<file path="src/rtl/tmds_channel_decoder.sv">
// tmds_channel_decoder
//   Receive side of one TMDS channel. Raw 10-bit words from the deserializer
//   arrive with an unknown bit phase. The decoder hunts for the word boundary
//   by looking for runs of control tokens. Once locked, it turns each word back
//   into 8-bit video data or a 2-bit control code, plus a data-enable flag.
//
//   Optional feature (compile-time macro TMDS_RX_ERRCNT_EN):
//     defined   -> err_count counts LOCKED->SEARCH transitions and saturates
//                  at 0xFFFF. Only rst clears it.
//     undefined -> err_count is tied to 0.
//
//   Parameters
//     LOCK_TOKENS  consecutive tokens at the current offset needed to lock
//     SLIP_WORDS   valid words without a qualifying token run before a slip
//                  (SEARCH) or a loss of lock (LOCKED); must exceed a line
//
//   Ports
//     clk          pixel clock, rising edge
//     rst          asynchronous active-high reset
//     din[9:0]     raw deserialized word, bit 0 earliest in time
//     din_valid    din carries a new word this cycle
//     vd[7:0]      decoded video data
//     cd[1:0]      decoded control code {C1,C0}
//     vde          1 = data period, 0 = control period
//     dout_valid   vd/cd/vde updated this cycle
//     locked       word alignment established
//     align_offset current bit offset 0..9
//     err_count    lock-loss counter
module tmds_channel_decoder #(
  parameter int LOCK_TOKENS = 8,
  parameter int SLIP_WORDS  = 1024
) (
  input  logic        clk,
  input  logic        rst,
  input  logic [9:0]  din,
  input  logic        din_valid,
  output logic [7:0]  vd,
  output logic [1:0]  cd,
  output logic        vde,
  output logic        dout_valid,
  output logic        locked,
  output logic [3:0]  align_offset,
  output logic [15:0] err_count
);

  localparam int TOK_W  = $clog2(LOCK_TOKENS + 1);
  localparam int MISS_W = $clog2(SLIP_WORDS);

  typedef enum logic {
    SEARCH = 1'b0,
    LOCKED = 1'b1
  } state_t;

  state_t              state, state_nxt;
  logic [TOK_W-1:0]    tok_cnt, tok_nxt;
  logic [MISS_W-1:0]   miss_cnt, miss_nxt;
  logic [3:0]          offset, offset_nxt;

  logic [9:0]          cur_p0, prev_p0;
  logic [9:0]          q_p1;
  logic [7:0]          vd_p2, vd_nxt;
  logic [1:0]          cd_p2, cd_nxt;
  logic                vde_p2, vde_nxt;
  logic                vld_p2;

  logic                tok_hit, run_done, at_limit;

  function automatic logic is_token(input logic [9:0] q);
    logic hit;
    case (q)
      10'b1101010100,
      10'b0010101011,
      10'b0101010100,
      10'b1010101011: hit = 1'b1;
      default:        hit = 1'b0;
    endcase
    return hit;
  endfunction

  function automatic logic [1:0] token_cd(input logic [9:0] q);
    logic [1:0] c;
    case (q)
      10'b0010101011: c = 2'b01;
      10'b0101010100: c = 2'b10;
      10'b1010101011: c = 2'b11;
      default:        c = 2'b00;
    endcase
    return c;
  endfunction

  // Undo the optional inversion, then undo the XOR/XNOR transition chain
  // (q[8]=1 marks the XOR branch).
  function automatic logic [7:0] decode_data(input logic [9:0] q);
    logic [7:0] t;
    logic [7:0] v;
    t    = q[9] ? ~q[7:0] : q[7:0];
    v[0] = t[0];
    for (int i = 1; i < 8; i++) begin
      v[i] = q[8] ? (t[i] ^ t[i-1]) : ~(t[i] ^ t[i-1]);
    end
    return v;
  endfunction

  // w[19:10] is the newer word, so bit 0 of the window is earliest in time.
  function automatic logic [9:0] extract(input logic [19:0] w, input logic [3:0] k);
    logic [19:0] s;
    s = w >> k;
    return s[9:0];
  endfunction

  function automatic logic [3:0] next_offset(input logic [3:0] k);
    return (k == 4'd9) ? 4'd0 : k + 4'd1;
  endfunction

  always_comb begin
    state_nxt  = state;
    tok_nxt    = tok_cnt;
    miss_nxt   = miss_cnt;
    offset_nxt = offset;
    vd_nxt     = vd_p2;
    cd_nxt     = cd_p2;
    vde_nxt    = vde_p2;
    tok_hit    = is_token(q_p1);
    run_done   = 1'b0;
    at_limit   = (miss_cnt == MISS_W'(SLIP_WORDS - 1));
    if (din_valid) begin
      if (!tok_hit) begin
        tok_nxt = '0;
      end else if (tok_cnt != TOK_W'(LOCK_TOKENS)) begin
        tok_nxt = tok_cnt + TOK_W'(1);
      end
      run_done = tok_hit && (tok_nxt == TOK_W'(LOCK_TOKENS));

      // Lock/refresh is checked first so it wins over slip or loss.
      case (state)
        SEARCH: begin
          if (run_done) begin
            state_nxt = LOCKED;
            miss_nxt  = '0;
          end else if (at_limit) begin
            offset_nxt = next_offset(offset);
            tok_nxt    = '0;
            miss_nxt   = '0;
          end else begin
            miss_nxt = miss_cnt + MISS_W'(1);
          end
        end
        LOCKED: begin
          if (run_done) begin
            miss_nxt = '0;
          end else if (at_limit) begin
            state_nxt = SEARCH;
            tok_nxt   = '0;
            miss_nxt  = '0;
          end else begin
            miss_nxt = miss_cnt + MISS_W'(1);
          end
        end
        default: state_nxt = SEARCH;
      endcase

      // The output follows the state being entered, so locked and the
      // decoded word that completes the lock appear on the same edge.
      if (state_nxt == LOCKED) begin
        if (tok_hit) begin
          vde_nxt = 1'b0;
          cd_nxt  = token_cd(q_p1);
        end else begin
          vde_nxt = 1'b1;
          vd_nxt  = decode_data(q_p1);
        end
      end else begin
        vd_nxt  = '0;
        cd_nxt  = '0;
        vde_nxt = 1'b0;
      end
    end
  end

  always_ff @(posedge clk or posedge rst) begin
    if (rst) begin
      state    <= SEARCH;
      tok_cnt  <= '0;
      miss_cnt <= '0;
      offset   <= '0;
    end else begin
      state    <= state_nxt;
      tok_cnt  <= tok_nxt;
      miss_cnt <= miss_nxt;
      offset   <= offset_nxt;
    end
  end

  always_ff @(posedge clk or posedge rst) begin
    if (rst) begin
      cur_p0  <= '0;
      prev_p0 <= '0;
      q_p1    <= '0;
      vd_p2   <= '0;
      cd_p2   <= '0;
      vde_p2  <= 1'b0;
      vld_p2  <= 1'b0;
    end else begin
      // stage p0: capture the two-word window
      if (din_valid) begin
        cur_p0  <= din;
        prev_p0 <= cur_p0;
      end
      // stage p1: extract the aligned word at the current offset
      if (din_valid) begin
        q_p1 <= extract({cur_p0, prev_p0}, offset);
      end
      // stage p2: decoded outputs
      vd_p2  <= vd_nxt;
      cd_p2  <= cd_nxt;
      vde_p2 <= vde_nxt;
      vld_p2 <= din_valid;
    end
  end

`ifdef TMDS_RX_ERRCNT_EN
  logic [15:0] err_q;
  logic        lost;

  function automatic logic [15:0] sat_inc16(input logic [15:0] v);
    return (v == 16'hFFFF) ? v : v + 16'd1;
  endfunction

  assign lost = (state == LOCKED) && (state_nxt == SEARCH);

  always_ff @(posedge clk or posedge rst) begin
    if (rst) begin
      err_q <= '0;
    end else if (lost) begin
      err_q <= sat_inc16(err_q);
    end
  end

  assign err_count = err_q;
`else
  assign err_count = 16'd0;
`endif

  assign vd           = vd_p2;
  assign cd           = cd_p2;
  assign vde          = vde_p2;
  assign dout_valid   = vld_p2;
  assign locked       = (state == LOCKED);
  assign align_offset = offset;

endmodule

</file>
<file path="config.mk">
export PLATFORM = asap7
export DESIGN_NAME = tmds_channel_decoder
export DESIGN_NICKNAME = d
export VERILOG_FILES = /design/src/rtl/tmds_channel_decoder.sv
export SDC_FILE = /design/constraint.sdc
export NUM_CORES = 1
export LEC_CHECK = 0
export ABC_AREA = 1
export BUFFER_PORTS_ARGS = -buffer_cell BUFx4_ASAP7_75t_R
export CAP_MARGIN = 20
export CORE_MARGIN = 2.5
export CORE_UTILIZATION = 40
export CORNER = WC
export CTS_CLUSTER_DIAMETER = 8
export CTS_CLUSTER_SIZE = 8
export DETAILED_ROUTE_END_ITERATION = 8
export PLACE_DENSITY = 0.68
export SLEW_MARGIN = 20
export SYNTH_ARGS = -nofsm -noshare
export SYNTH_HDL_FRONTEND = slang
export SYNTH_SLANG_ARGS = --single-unit
</file>
<file path="constraint.sdc">
# times in ps, capacitances in fF
create_clock -name clk -period 950 [get_ports clk]
set_input_delay 190 -clock clk [delete_from_list [all_inputs] [get_ports clk]]
set_output_delay 190 -clock clk [all_outputs]
set_load 10 [all_outputs]
</file>
<file path="asap7_excerpts/config.mk">
# From asap7/config.mk (excerpt)
# A value set with ?= is a default, which the design's own settings replace.
export DONT_USE_CELLS          = *x1p*_ASAP7* *xp*_ASAP7*
export DONT_USE_CELLS          += SDF* ICG*
export IO_PLACER_H             ?= M4
export IO_PLACER_V             ?= M5
export MIN_ROUTING_LAYER       ?= M2
export MIN_CLK_ROUTING_LAYER   ?= M4
export MAX_ROUTING_LAYER       ?= M7
</file>
<file path="asap7_excerpts/tech.lef">
# From asap7/lef/asap7_tech_1x_201209.lef (excerpt)
LAYER M2
  TYPE ROUTING ;
  DIRECTION HORIZONTAL ;
  WIDTH 0.018 ;
  PITCH 0.045 0.036 ;
END M2
LAYER M3
  TYPE ROUTING ;
  DIRECTION VERTICAL ;
  PITCH 0.036 ;
  WIDTH 0.018 ;
END M3
LAYER M4
  TYPE ROUTING ;
  DIRECTION HORIZONTAL ;
  PITCH 0.048 ;
  WIDTH 0.024 ;
END M4
LAYER M5
  TYPE ROUTING ;
  DIRECTION VERTICAL ;
  PITCH 0.048 ;
  WIDTH 0.024 ;
END M5
LAYER M6
  TYPE ROUTING ;
  DIRECTION HORIZONTAL ;
  PITCH 0.064 ;
  WIDTH 0.032 ;
END M6
LAYER M7
  TYPE ROUTING ;
  DIRECTION VERTICAL ;
  PITCH 0.064 ;
  WIDTH 0.032 ;
  TYPE ROUTING ;
  DIRECTION VERTICAL ;
END M7
# From asap7/lef/asap7sc7p5t_28_R_1x_220121a.lef (excerpt)
SITE asap7sc7p5t
  CLASS CORE ;
  SIZE 0.054 BY 0.270 ;
END asap7sc7p5t
</file>
<file path="asap7_excerpts/setRC.tcl">
# From asap7/setRC.tcl (excerpt)
# Resistance in kohm and capacitance in fF, per um of wire. Final timing uses extracted values instead.
set_layer_rc -layer M2 -resistance 4.62311E-02 -capacitance 1.84542E-01
set_layer_rc -layer M3 -resistance 3.63251E-02 -capacitance 1.53955E-01
set_layer_rc -layer M4 -resistance 2.03083E-02 -capacitance 1.89434E-01
set_layer_rc -layer M5 -resistance 1.93005E-02 -capacitance 1.71593E-01
set_layer_rc -layer M6 -resistance 1.18619E-02 -capacitance 1.76146E-01
set_layer_rc -layer M7 -resistance 1.25311E-02 -capacitance 1.47030E-01
set_wire_rc -signal -resistance 3.23151E-02 -capacitance 1.73323E-01
set_wire_rc -clock -resistance 5.13971E-02 -capacitance 1.44549E-01
</file>
<file path="asap7_excerpts/cells.lib">
/* Parts of the Liberty data used for synthesis and timing (excerpt, values as in the source). It
   holds, for a selection of cell families, the type with the most instances after synthesis of run
   1. Some cells of the worst setup path after synthesis of run 1 are included. Some of that path's
   arcs have their delay table, with only the index points near the path's slews and loads. All
   files have the units and conditions of the first. Everything else is left out. */
/* asap7/lib/NLDM/asap7sc7p5t_AO_RVT_SS_nldm_211120.lib.gz */
library (asap7sc7p5t_AO_RVT_SS_nldm_211120) {
  delay_model : table_lookup;
  capacitive_load_unit (1,ff);
  leakage_power_unit : "1pW";
  time_unit : "1ps";
  voltage_unit : "1V";
  nom_temperature : 100;
  nom_voltage : 0.63;
  operating_conditions (PVT_0P63V_100C) {
    process : 1;
    temperature : 100;
    voltage : 0.63;
  }
  cell (AO21x1_ASAP7_75t_R) {
    area : 0.08748;
    leakage_power () {
      value : 1595.57;
    }
    pin (Y) {
      direction : output;
      function : "(A1 * A2) + (B)";
      max_capacitance : 46.08;
    }
    pin (A1) {
      direction : input;
      capacitance : 0.514506;
      rise_capacitance : 0.514506;
      fall_capacitance : 0.50706;
    }
    pin (A2) {
      direction : input;
      capacitance : 0.528252;
      rise_capacitance : 0.528014;
      fall_capacitance : 0.528252;
    }
    pin (B) {
      direction : input;
      capacitance : 0.529141;
      rise_capacitance : 0.525341;
      fall_capacitance : 0.529141;
    }
  }
}
/* asap7/lib/NLDM/asap7sc7p5t_INVBUF_RVT_SS_nldm_220122.lib.gz */
library (asap7sc7p5t_INVBUF_RVT_SS_nldm_211120) {
  lu_table_template (delay_template_7x7_x1) {
    variable_1 : input_net_transition;
    variable_2 : total_output_net_capacitance;
  }
  cell (BUFx2_ASAP7_75t_R) {
    area : 0.0729;
    pin (Y) {
      direction : output;
      function : "A";
      max_capacitance : 92.16;
      timing () {
        related_pin : "A";
        timing_sense : positive_unate;
        timing_type : combinational;
        cell_fall (delay_template_7x7_x1) {
          index_1 ("40, 80");
          index_2 ("5.76, 11.52");
          values ( \
            "52.5143, 66.8659", \
            "64.2226, 78.8034" \
          );
        }
      }
    }
    pin (A) {
      direction : input;
      capacitance : 0.5065;
      rise_capacitance : 0.5065;
      fall_capacitance : 0.506375;
    }
  }
  cell (INVx1_ASAP7_75t_R) {
    area : 0.04374;
    leakage_power () {
      value : 707.158;
    }
    pin (Y) {
      direction : output;
      function : "!A";
      max_capacitance : 46.08;
      timing () {
        related_pin : "A";
        timing_sense : negative_unate;
        timing_type : combinational;
        cell_rise (delay_template_7x7_x1) {
          index_1 ("40, 80");
          index_2 ("11.52, 23.04, 46.08");
          values ( \
            "92.0173, 165.379, 312.396", \
            "107.323, 180.453, 327.172" \
          );
        }
      }
    }
    pin (A) {
      direction : input;
      capacitance : 0.578766;
      rise_capacitance : 0.578766;
      fall_capacitance : 0.578112;
    }
  }
}
/* asap7/lib/NLDM/asap7sc7p5t_SEQ_RVT_SS_nldm_220123.lib */
library (asap7sc7p5t_SEQ_RVT_SS_nldm_220123) {
  lu_table_template (delay_template_7x7) {
    variable_1 : input_net_transition;
    variable_2 : total_output_net_capacitance;
  }
  cell (DFFASRHQNx1_ASAP7_75t_R) {
    area : 0.37908;
    leakage_power () {
      value : 4004.39;
    }
    pin (QN) {
      direction : output;
      function : "IQN";
      max_capacitance : 46.08;
      timing () {
        related_pin : "CLK";
        timing_sense : non_unate;
        timing_type : rising_edge;
        cell_fall (delay_template_7x7) {
          index_1 ("5, 10, 20");
          index_2 ("1.44, 2.88");
          values ( \
            "89.6984, 103.894", \
            "91.5516, 105.75", \
            "95.2297, 109.433" \
          );
        }
      }
    }
    pin (CLK) {
      direction : input;
      capacitance : 0.433982;
      rise_capacitance : 0.433982;
      fall_capacitance : 0.433396;
    }
    pin (D) {
      direction : input;
      capacitance : 0.527811;
      rise_capacitance : 0.527811;
      fall_capacitance : 0.521693;
    }
    pin (RESETN) {
      direction : input;
      capacitance : 0.704025;
      rise_capacitance : 0.704025;
      fall_capacitance : 0.701066;
    }
    pin (SETN) {
      direction : input;
      capacitance : 1.02641;
      rise_capacitance : 1.02641;
      fall_capacitance : 1.0259;
    }
    ff (IQN,IQNN) {
      clear : "!SETN";
      clocked_on : "CLK";
      next_state : "!D";
      preset : "!RESETN";
    }
  }
}
/* asap7/lib/NLDM/asap7sc7p5t_SIMPLE_RVT_SS_nldm_211120.lib.gz */
library (asap7sc7p5t_SIMPLE_RVT_SS_nldm_211120) {
  cell (NAND2x1_ASAP7_75t_R) {
    area : 0.08748;
    leakage_power () {
      value : 1019.9;
    }
    pin (Y) {
      direction : output;
      function : "(!A) + (!B)";
      max_capacitance : 46.08;
    }
    pin (A) {
      direction : input;
      capacitance : 0.924899;
      rise_capacitance : 0.924899;
      fall_capacitance : 0.89242;
    }
    pin (B) {
      direction : input;
      capacitance : 0.924444;
      rise_capacitance : 0.924352;
      fall_capacitance : 0.924444;
    }
  }
  cell (NOR2x1_ASAP7_75t_R) {
    area : 0.08748;
    leakage_power () {
      value : 1352.53;
    }
    pin (Y) {
      direction : output;
      function : "(!A * !B)";
      max_capacitance : 46.08;
    }
    pin (A) {
      direction : input;
      capacitance : 0.940205;
      rise_capacitance : 0.913092;
      fall_capacitance : 0.940205;
    }
    pin (B) {
      direction : input;
      capacitance : 0.955654;
      rise_capacitance : 0.955654;
      fall_capacitance : 0.953931;
    }
  }
}
</file>
# == Cells and area after synthesis of run 1, for the excerpt's cell types ==
# synth_cells_by_type
cell_type,count,area_um2
NOR2x1,62,5.424
DFFASRHQNx1,61,23.124
INVx1,48,2.100
AO21x1,45,3.937
NAND2x1,38,3.324
BUFx2,33,2.406
types not in the excerpt (28),171,20.616
total,458,60.930

# == Slew, load and delay along the worst setup path after synthesis of run 1 ==
# No wires, ideal clock.
# synth_path_start
path_kind,register to output
launch_clk_at_ps,0.0
# synth_arcs
cell_type,pins,edges,input_transition_ps,load_cap_fF,arc_delay_ps,t_out_ps
DFFASRHQNx1,CLK->QN,rise->fall,0.0,2.40,97.3,97.3
BUFx2,A->Y,fall->fall,55.0,10.42,68.6,165.9
INVx1,A->Y,fall->rise,58.5,15.33,123.3,289.2
# synth_path_end
arrival_ps,289.2
t_required_ps,760.0
path_slack_ps,470.8

==> metrics.yaml, run 1 <==
status: "completed"
cp.arrival_ps: 523
start_util_pct: 41.8
fin_total_pwr_uw: 175
hold_path.class: "reg2reg"
finalCriticalPeriod_ps: 713
netlist.area_leader.share_pct: 38.0
die_h_microns: 17.3
skew_ps: 6.29
overflow: 0
numCtsBuffers: 9
critPathCaptureType: "output pin"
final_common_cell: "NOR2x1"
worst_setup_path_start_kind: "flop"
irDropWorstVdd_mv: 0.764
n_fill_cell: 761
cts_hold_buffers: 0
grt_pass1_vias: 3497
p_per_area_mw_per_mm2: 2530
post_cts_resized: 0
slowest_delay_ps: 172
grt_pass1_wl_microns: 1770
postCtsSetupBuffers: 0
hold_viol: 0
dp_hpwl_microns: 827
routabilityCongestion: 0.559
nets: 555
leakagePower_uw: 0.671
antenna-diode-count: 0
cts.sinks: 61
fin_cells: 635
drt-total-wl_microns: 1050
die_w_microns: 17.3
ys_warn_count: 1
clk_pin_slew_worst_paths_ps: 30
cts_tree: "done"
clock_path_buffers: 2
synth_area_leader_cell: "DFFASRHQNx1"
place_inst: 615
clk_root_buffer_cell: "BUFx4"
drt-pass1-iter-count: 4
drv_slew: 0
ant_nets: 0
grt_max_degree: 49
syn_area_sq_um: 60.9
layout_setup_ws_ps: 237
timing.final.crit_share_pct: 75.1
tightest_slew_ps: 229
final_cell_mix: "NOR2x1, DFFASRHQNx1, TIEHIx1, INVx1, AO21x1"
pin_count: 46
core_sq_um: 146
crit_chain: "INVx1 -> BUFx4"
worst_hold_slack_ps: 81.3
synthCells: 458
whs_path_depth: 1
synth.distinct_cells: 34
worst_path_max_delay_cell: "DFFASRHQNx1"
path_max_fanout: 14
grtUsageTotal_pct: 4.45
rows: 44
ys_seq_area_share_pct: 38.0
setup_viol: 0
maxSlewHeadroom_pct: 28.5
worstSetupPathType: "reg2out"
r2r_cells: 5
clock_latency_ps: 90
synthTopCellsByArea: "DFFASRHQNx1, NOR2x1, OAI21x1"
maxCapViolations: 0
vias_per_cell: 5.91
setup_tns_ps: 0
routedWlPerCell_microns: 1.66
area_growth_pct: 13.8
dieArea_sq_um: 301
clock.fmax_mhz: 1400
drtIter0Drc: 141
ys_ff_latch: 61
drive_gt1_share_pct: 20.8
dp_worst_setup_slack_ps: 310
syn_area_per_cell_sq_um: 0.133
vias: 3752
htreeDepth: 3
drcViolationCount: 0
rsz0062_at_grt: "false"
critPathRequiredTime_ps: 760
numPortBuffers: 29
flip-flops by register name (all words and copies together) (netlist names):
register      cells
cur_p0           10
vd                8
miss_cnt         10
dout_valid        1
cd                2
align_offset      4
prev_p0          10
tok_cnt           4
vde               1
q_p1             10
locked            1
cells in the mapped netlist, drive strengths merged:
master and instances:
AND2 17, AND3 12, AND5 1, AO21 45
AO22 2, AO32 1, AOI21 20, AOI211 1
AOI22 5, AOI221 2, BUF 39, DFFASRHQN 61
INV 51, NAND2 44, NAND3 13, NOR2 65
NOR3 4, OA21 7, OA211 1, OAI21 37
OR2 3, OR3 8, TIEHI 1, TIELO 1
XNOR2 1, XOR2 16
final timing paths:
kind | start | slack (ps) | endpoint
setup / recovery | align_offset[2] | 237 | align_offset[2]
hold / removal | vd[6] | 81 | vd[6]
setup reg to reg | align_offset[2] | 371 | q_p1[5]
hold reg to reg | vd[6] | 81 | vd[6]
max in group asynchronous | rst | 625 | miss_cnt[7]
min in group asynchronous | rst | 152 | cur_p0[5]
power breakdown:
group	internal [uW]	total (uW)	switching (uW)	leakage, uW
registers	58.4	68.5	9.97	0.138
logic	25.5	59.3	33.3	0.501
clock network	26.5	47.4	20.9	0.0324
total	110	175	64.2	0.671
layout make-up:
class	instances	area, sq um	area share, %
sequential	61	23.1	33.4
inverter	51	2.30	3.32
clock inverter	2	0.160	0.231
multi-input combinational	305	32.4	46.7
timing repair buffer	37	3.69	5.32
clock buffer	14	1.72	2.48
tie	77	3.37	4.86
tap	88	2.57	3.70
metal layers:
metal | share of wire (%) | up-vias | wire, microns | GRT usage [%]
M1 | - | 1551 | - | -
M2 | 41 | 2038 | 428 | 10.0
M3 | 47 | 137 | 495 | 8.27
M4 | 9.8 | 26 | 103 | 2.28
M5 | 2.3 | 0 | 24 | 1.19
M6 | 0 | 0 | 0 | 0
M7 | 0 | - | 0 | 0
worst max-delay path, delay by kind of cell, from the launching register on:
kind / cells / cell delay [ps]
buf+inv: 2 / 257
flops: 1 / 172
through the flow:
| step | util (%) | area [sq um] |
|---|---|---|
| 2_1_floorplan | - | 64.2 |
| 6_report | 47.6 | 69.3 |
| 3_3_place_gp | 46.0 | 67.0 |
| 5_1_grt | 47.6 | 69.3 |
| 4_1_cts | 47.3 | 68.9 |
| 3_5_place_dp | 46.0 | 67.0 |
logic make-up after synthesis:
kind of cell | share of synthesized area, %
other | 0.144
and+or+nand+nor | 27.2
AOI/OAI and AO/OA | 21.5
DFF | 38.0
buffers and inverters | 8.73
xor gates and xnor gates | 4.47
Power figures use the tool's default switching activity.
==> run 2: changes to the inputs <==
- ABC_AREA: 1 -> 0
- PLACE_DENSITY: 0.68 -> 0.7
- clock period: 950 -> 640 ps (I/O delays scaled with it)
==> run 2 against run 1 <==
Register-to-register slack worse by 260 ps. Worst setup slack got worse by 180 ps. Critical path depth unchanged. Flip-flop and latch count stayed put. Critical endpoint is now align_offset[0]. Highest routed layer unchanged.
==> metrics.yaml, run 2 <==
path_max_fanout: 17
start_util_pct: 41.3
cts_tree: "done"
antenna-diode-count: 0
p_per_area_mw_per_mm2: 4830
dieArea_sq_um: 286
clk_root_buffer_cell: "BUFx4"
drt-total-wl_microns: 1110
post_cts_resized: 0
critPathRequiredTime_ps: 512
maxSlewHeadroom_pct: 31.0
ys_ff_latch: 61
grtUsageTotal_pct: 4.76
synthCells: 422
htreeDepth: 3
core_sq_um: 137
clock.fmax_mhz: 1720
postCtsSetupBuffers: 0
rsz0062_at_grt: "false"
synth_area_leader_cell: "DFFASRHQNx1"
grt_pass1_wl_microns: 1780
hold_path.class: "in2async"
n_fill_cell: 732
syn_area_sq_um: 56.8
finalCriticalPeriod_ps: 583
r2r_cells: 6
cts.sinks: 61
regArea_sq_um: 23.1
netlist.area_leader.share_pct: 40.7
drtIter0Drc: 163
grt_pass1_vias: 3574
drt-pass1-iter-count: 4
pin_count: 46
clock_path_buffers: 2
tightest_slew_ps: 221
cp.arrival_ps: 455
vias_per_cell: 6.63
grt_max_degree: 56
drcViolationCount: 0
status: "completed"
yosysMostFrequentCell: "DFFASRHQNx1"
synth.top_cells.by_count: "DFFASRHQNx1, INVx1, NAND2x1, OA21x2, BUFx2"
dp_worst_setup_slack_ps: 95.0
die_w_microns: 16.9
drive_gt1_share_pct: 33.9
ant_nets: 0
critPathCaptureType: "output pin"
setup_tns_ps: 0
clock_latency_ps: 90
layout_setup_ws_ps: 57.2
routedWlPerCell_microns: 1.87
drv_slew: 0
syn_area_per_cell_sq_um: 0.135
irDropWorstVdd_mv: 1.82
multi_input_area_sq_um: 28.3
leakagePower_uw: 0.586
overflow: 0
postSynth.asyncResetShare_pct: 100
setup_viol: 0
maxCapViolations: 0
die_h_microns: 16.9
ys_seq_area_share_pct: 40.7
routabilityCongestion: 0.577
final_cell_mix: "DFFASRHQNx1, TIEHIx1, INVx1, NAND2x1, OA21x2"
clk_pin_slew_worst_paths_ps: 31
synth-main-ff-cell: "DFFASRHQNx1"
numPortBuffers: 29
rows: 43
vias: 3939
numCtsBuffers: 9
hold_viol: 0
synthTopCellsByArea: "DFFASRHQNx1, OA21x2, NAND2x1"
dp_hpwl_microns: 841
nets: 517
ys_warn_count: 1
timing.final.crit_share_pct: 91.1
worst_setup_path_start_kind: "flop"
cts_hold_buffers: 0
skew_ps: 5.99
synth.distinct_cells: 34
worstSetupPathType: "reg2out"
area_growth_pct: 15.0
[run 2: changes by cell type in the layout (fill, tap and decap cells not counted), sizes merged, moves of 8 or more]
| cell | delta |
|---|---|
| OR3 | +18 |
| NOR2 | -56 |
| OAI21 | -31 |
| OAI22 | +8 |
| XOR2 | -10 |
| AO21 | -24 |
| XNOR2 | +10 |
| OA21 | +38 |
| NAND3 | -13 |
| AOI21 | -17 |
| OA211 | +27 |
[run 2: stage by stage]
| step | hold slack [ps] | util (%) | std cells | instance area [sq um] | total power [uW] |
|---|---|---|---|---|---|
| after floorplan | 79.5 | - | 497 | 60.0 | 229 |
| after global placement | 82.9 | 45.9 | 577 | 63.1 | 248 |
| after detailed placement | 83.5 | 45.9 | 577 | 63.1 | 250 |
| after CTS | 67.3 | 47.2 | 592 | 64.8 | 317 |
| after global routing | 58.1 | 47.5 | 594 | 65.3 | 327 |
| final | 62.3 | 47.5 | 594 | 65.3 | 315 |
[run 2: cells by family (layout without fill, tap and decap cells)]
| logic type | after synthesis | after routing | synth area share, % |
|---|---|---|---|
| AND/OR/NAND/NOR | 120 | 120 | 19.2 |
| XOR/XNOR | 17 | 17 | 4.83 |
| buffers and inverters | 92 | 103 | 9.27 |
| flip-flops | 61 | 61 | 40.7 |
| AO/OA/AOI/OAI | 130 | 130 | 25.8 |
| other | 2 | 77 | 0.154 |
[run 2: final timing paths]
kind / startpoint / endpoint / slack (ps)
setup reg to reg: align_offset[0] / q_p1[8] / 112
hold reg to reg: vd[4] / vd[4] / 82
max in group asynchronous: rst / prev_p0[1] / 443
setup / recovery: align_offset[0] / align_offset[0] / 57
hold / removal: rst / tok_cnt[2] / 62
min in group clk: din_valid / dout_valid / 70
[run 2: routing by layer]
layer / wire (microns) / share of wire (%) / up-vias / track usage (%)
M7: 0 / 0 / - / 0
M6: 0 / 0 / 0 / 0
M5: 32 / 2.9 / 0 / 1.59
M4: 95 / 8.6 / 32 / 1.71
M3: 537 / 48 / 200 / 9.12
M2: 442 / 40 / 2182 / 10.8
M1: - / - / 1525 / -
[run 2: area by class of cell]
cell class                      instances  share of cell area (%)
Tie cell                               77                    5.16
Multi-Input combinational cell        267                    43.3
Tap cell                               86                    3.84
Timing Repair Buffer                   37                    6.05
Clock buffer                           15                    2.64
Inverter                               51                    3.55
Sequential cell                        61                    35.4
[run 2: power by group]
part	total [uW]	internal, uW	switching (uW)
Combinational	125	57.4	66.9
Clock	66.9	37.5	29.3
Sequential	123	103	19.8
Total	315	198	116
[run 2: critical path: stages (launching register included)]
cell and delay [ps]:
DFFASRHQNx1 157, INVx1 111, BUFx4 92
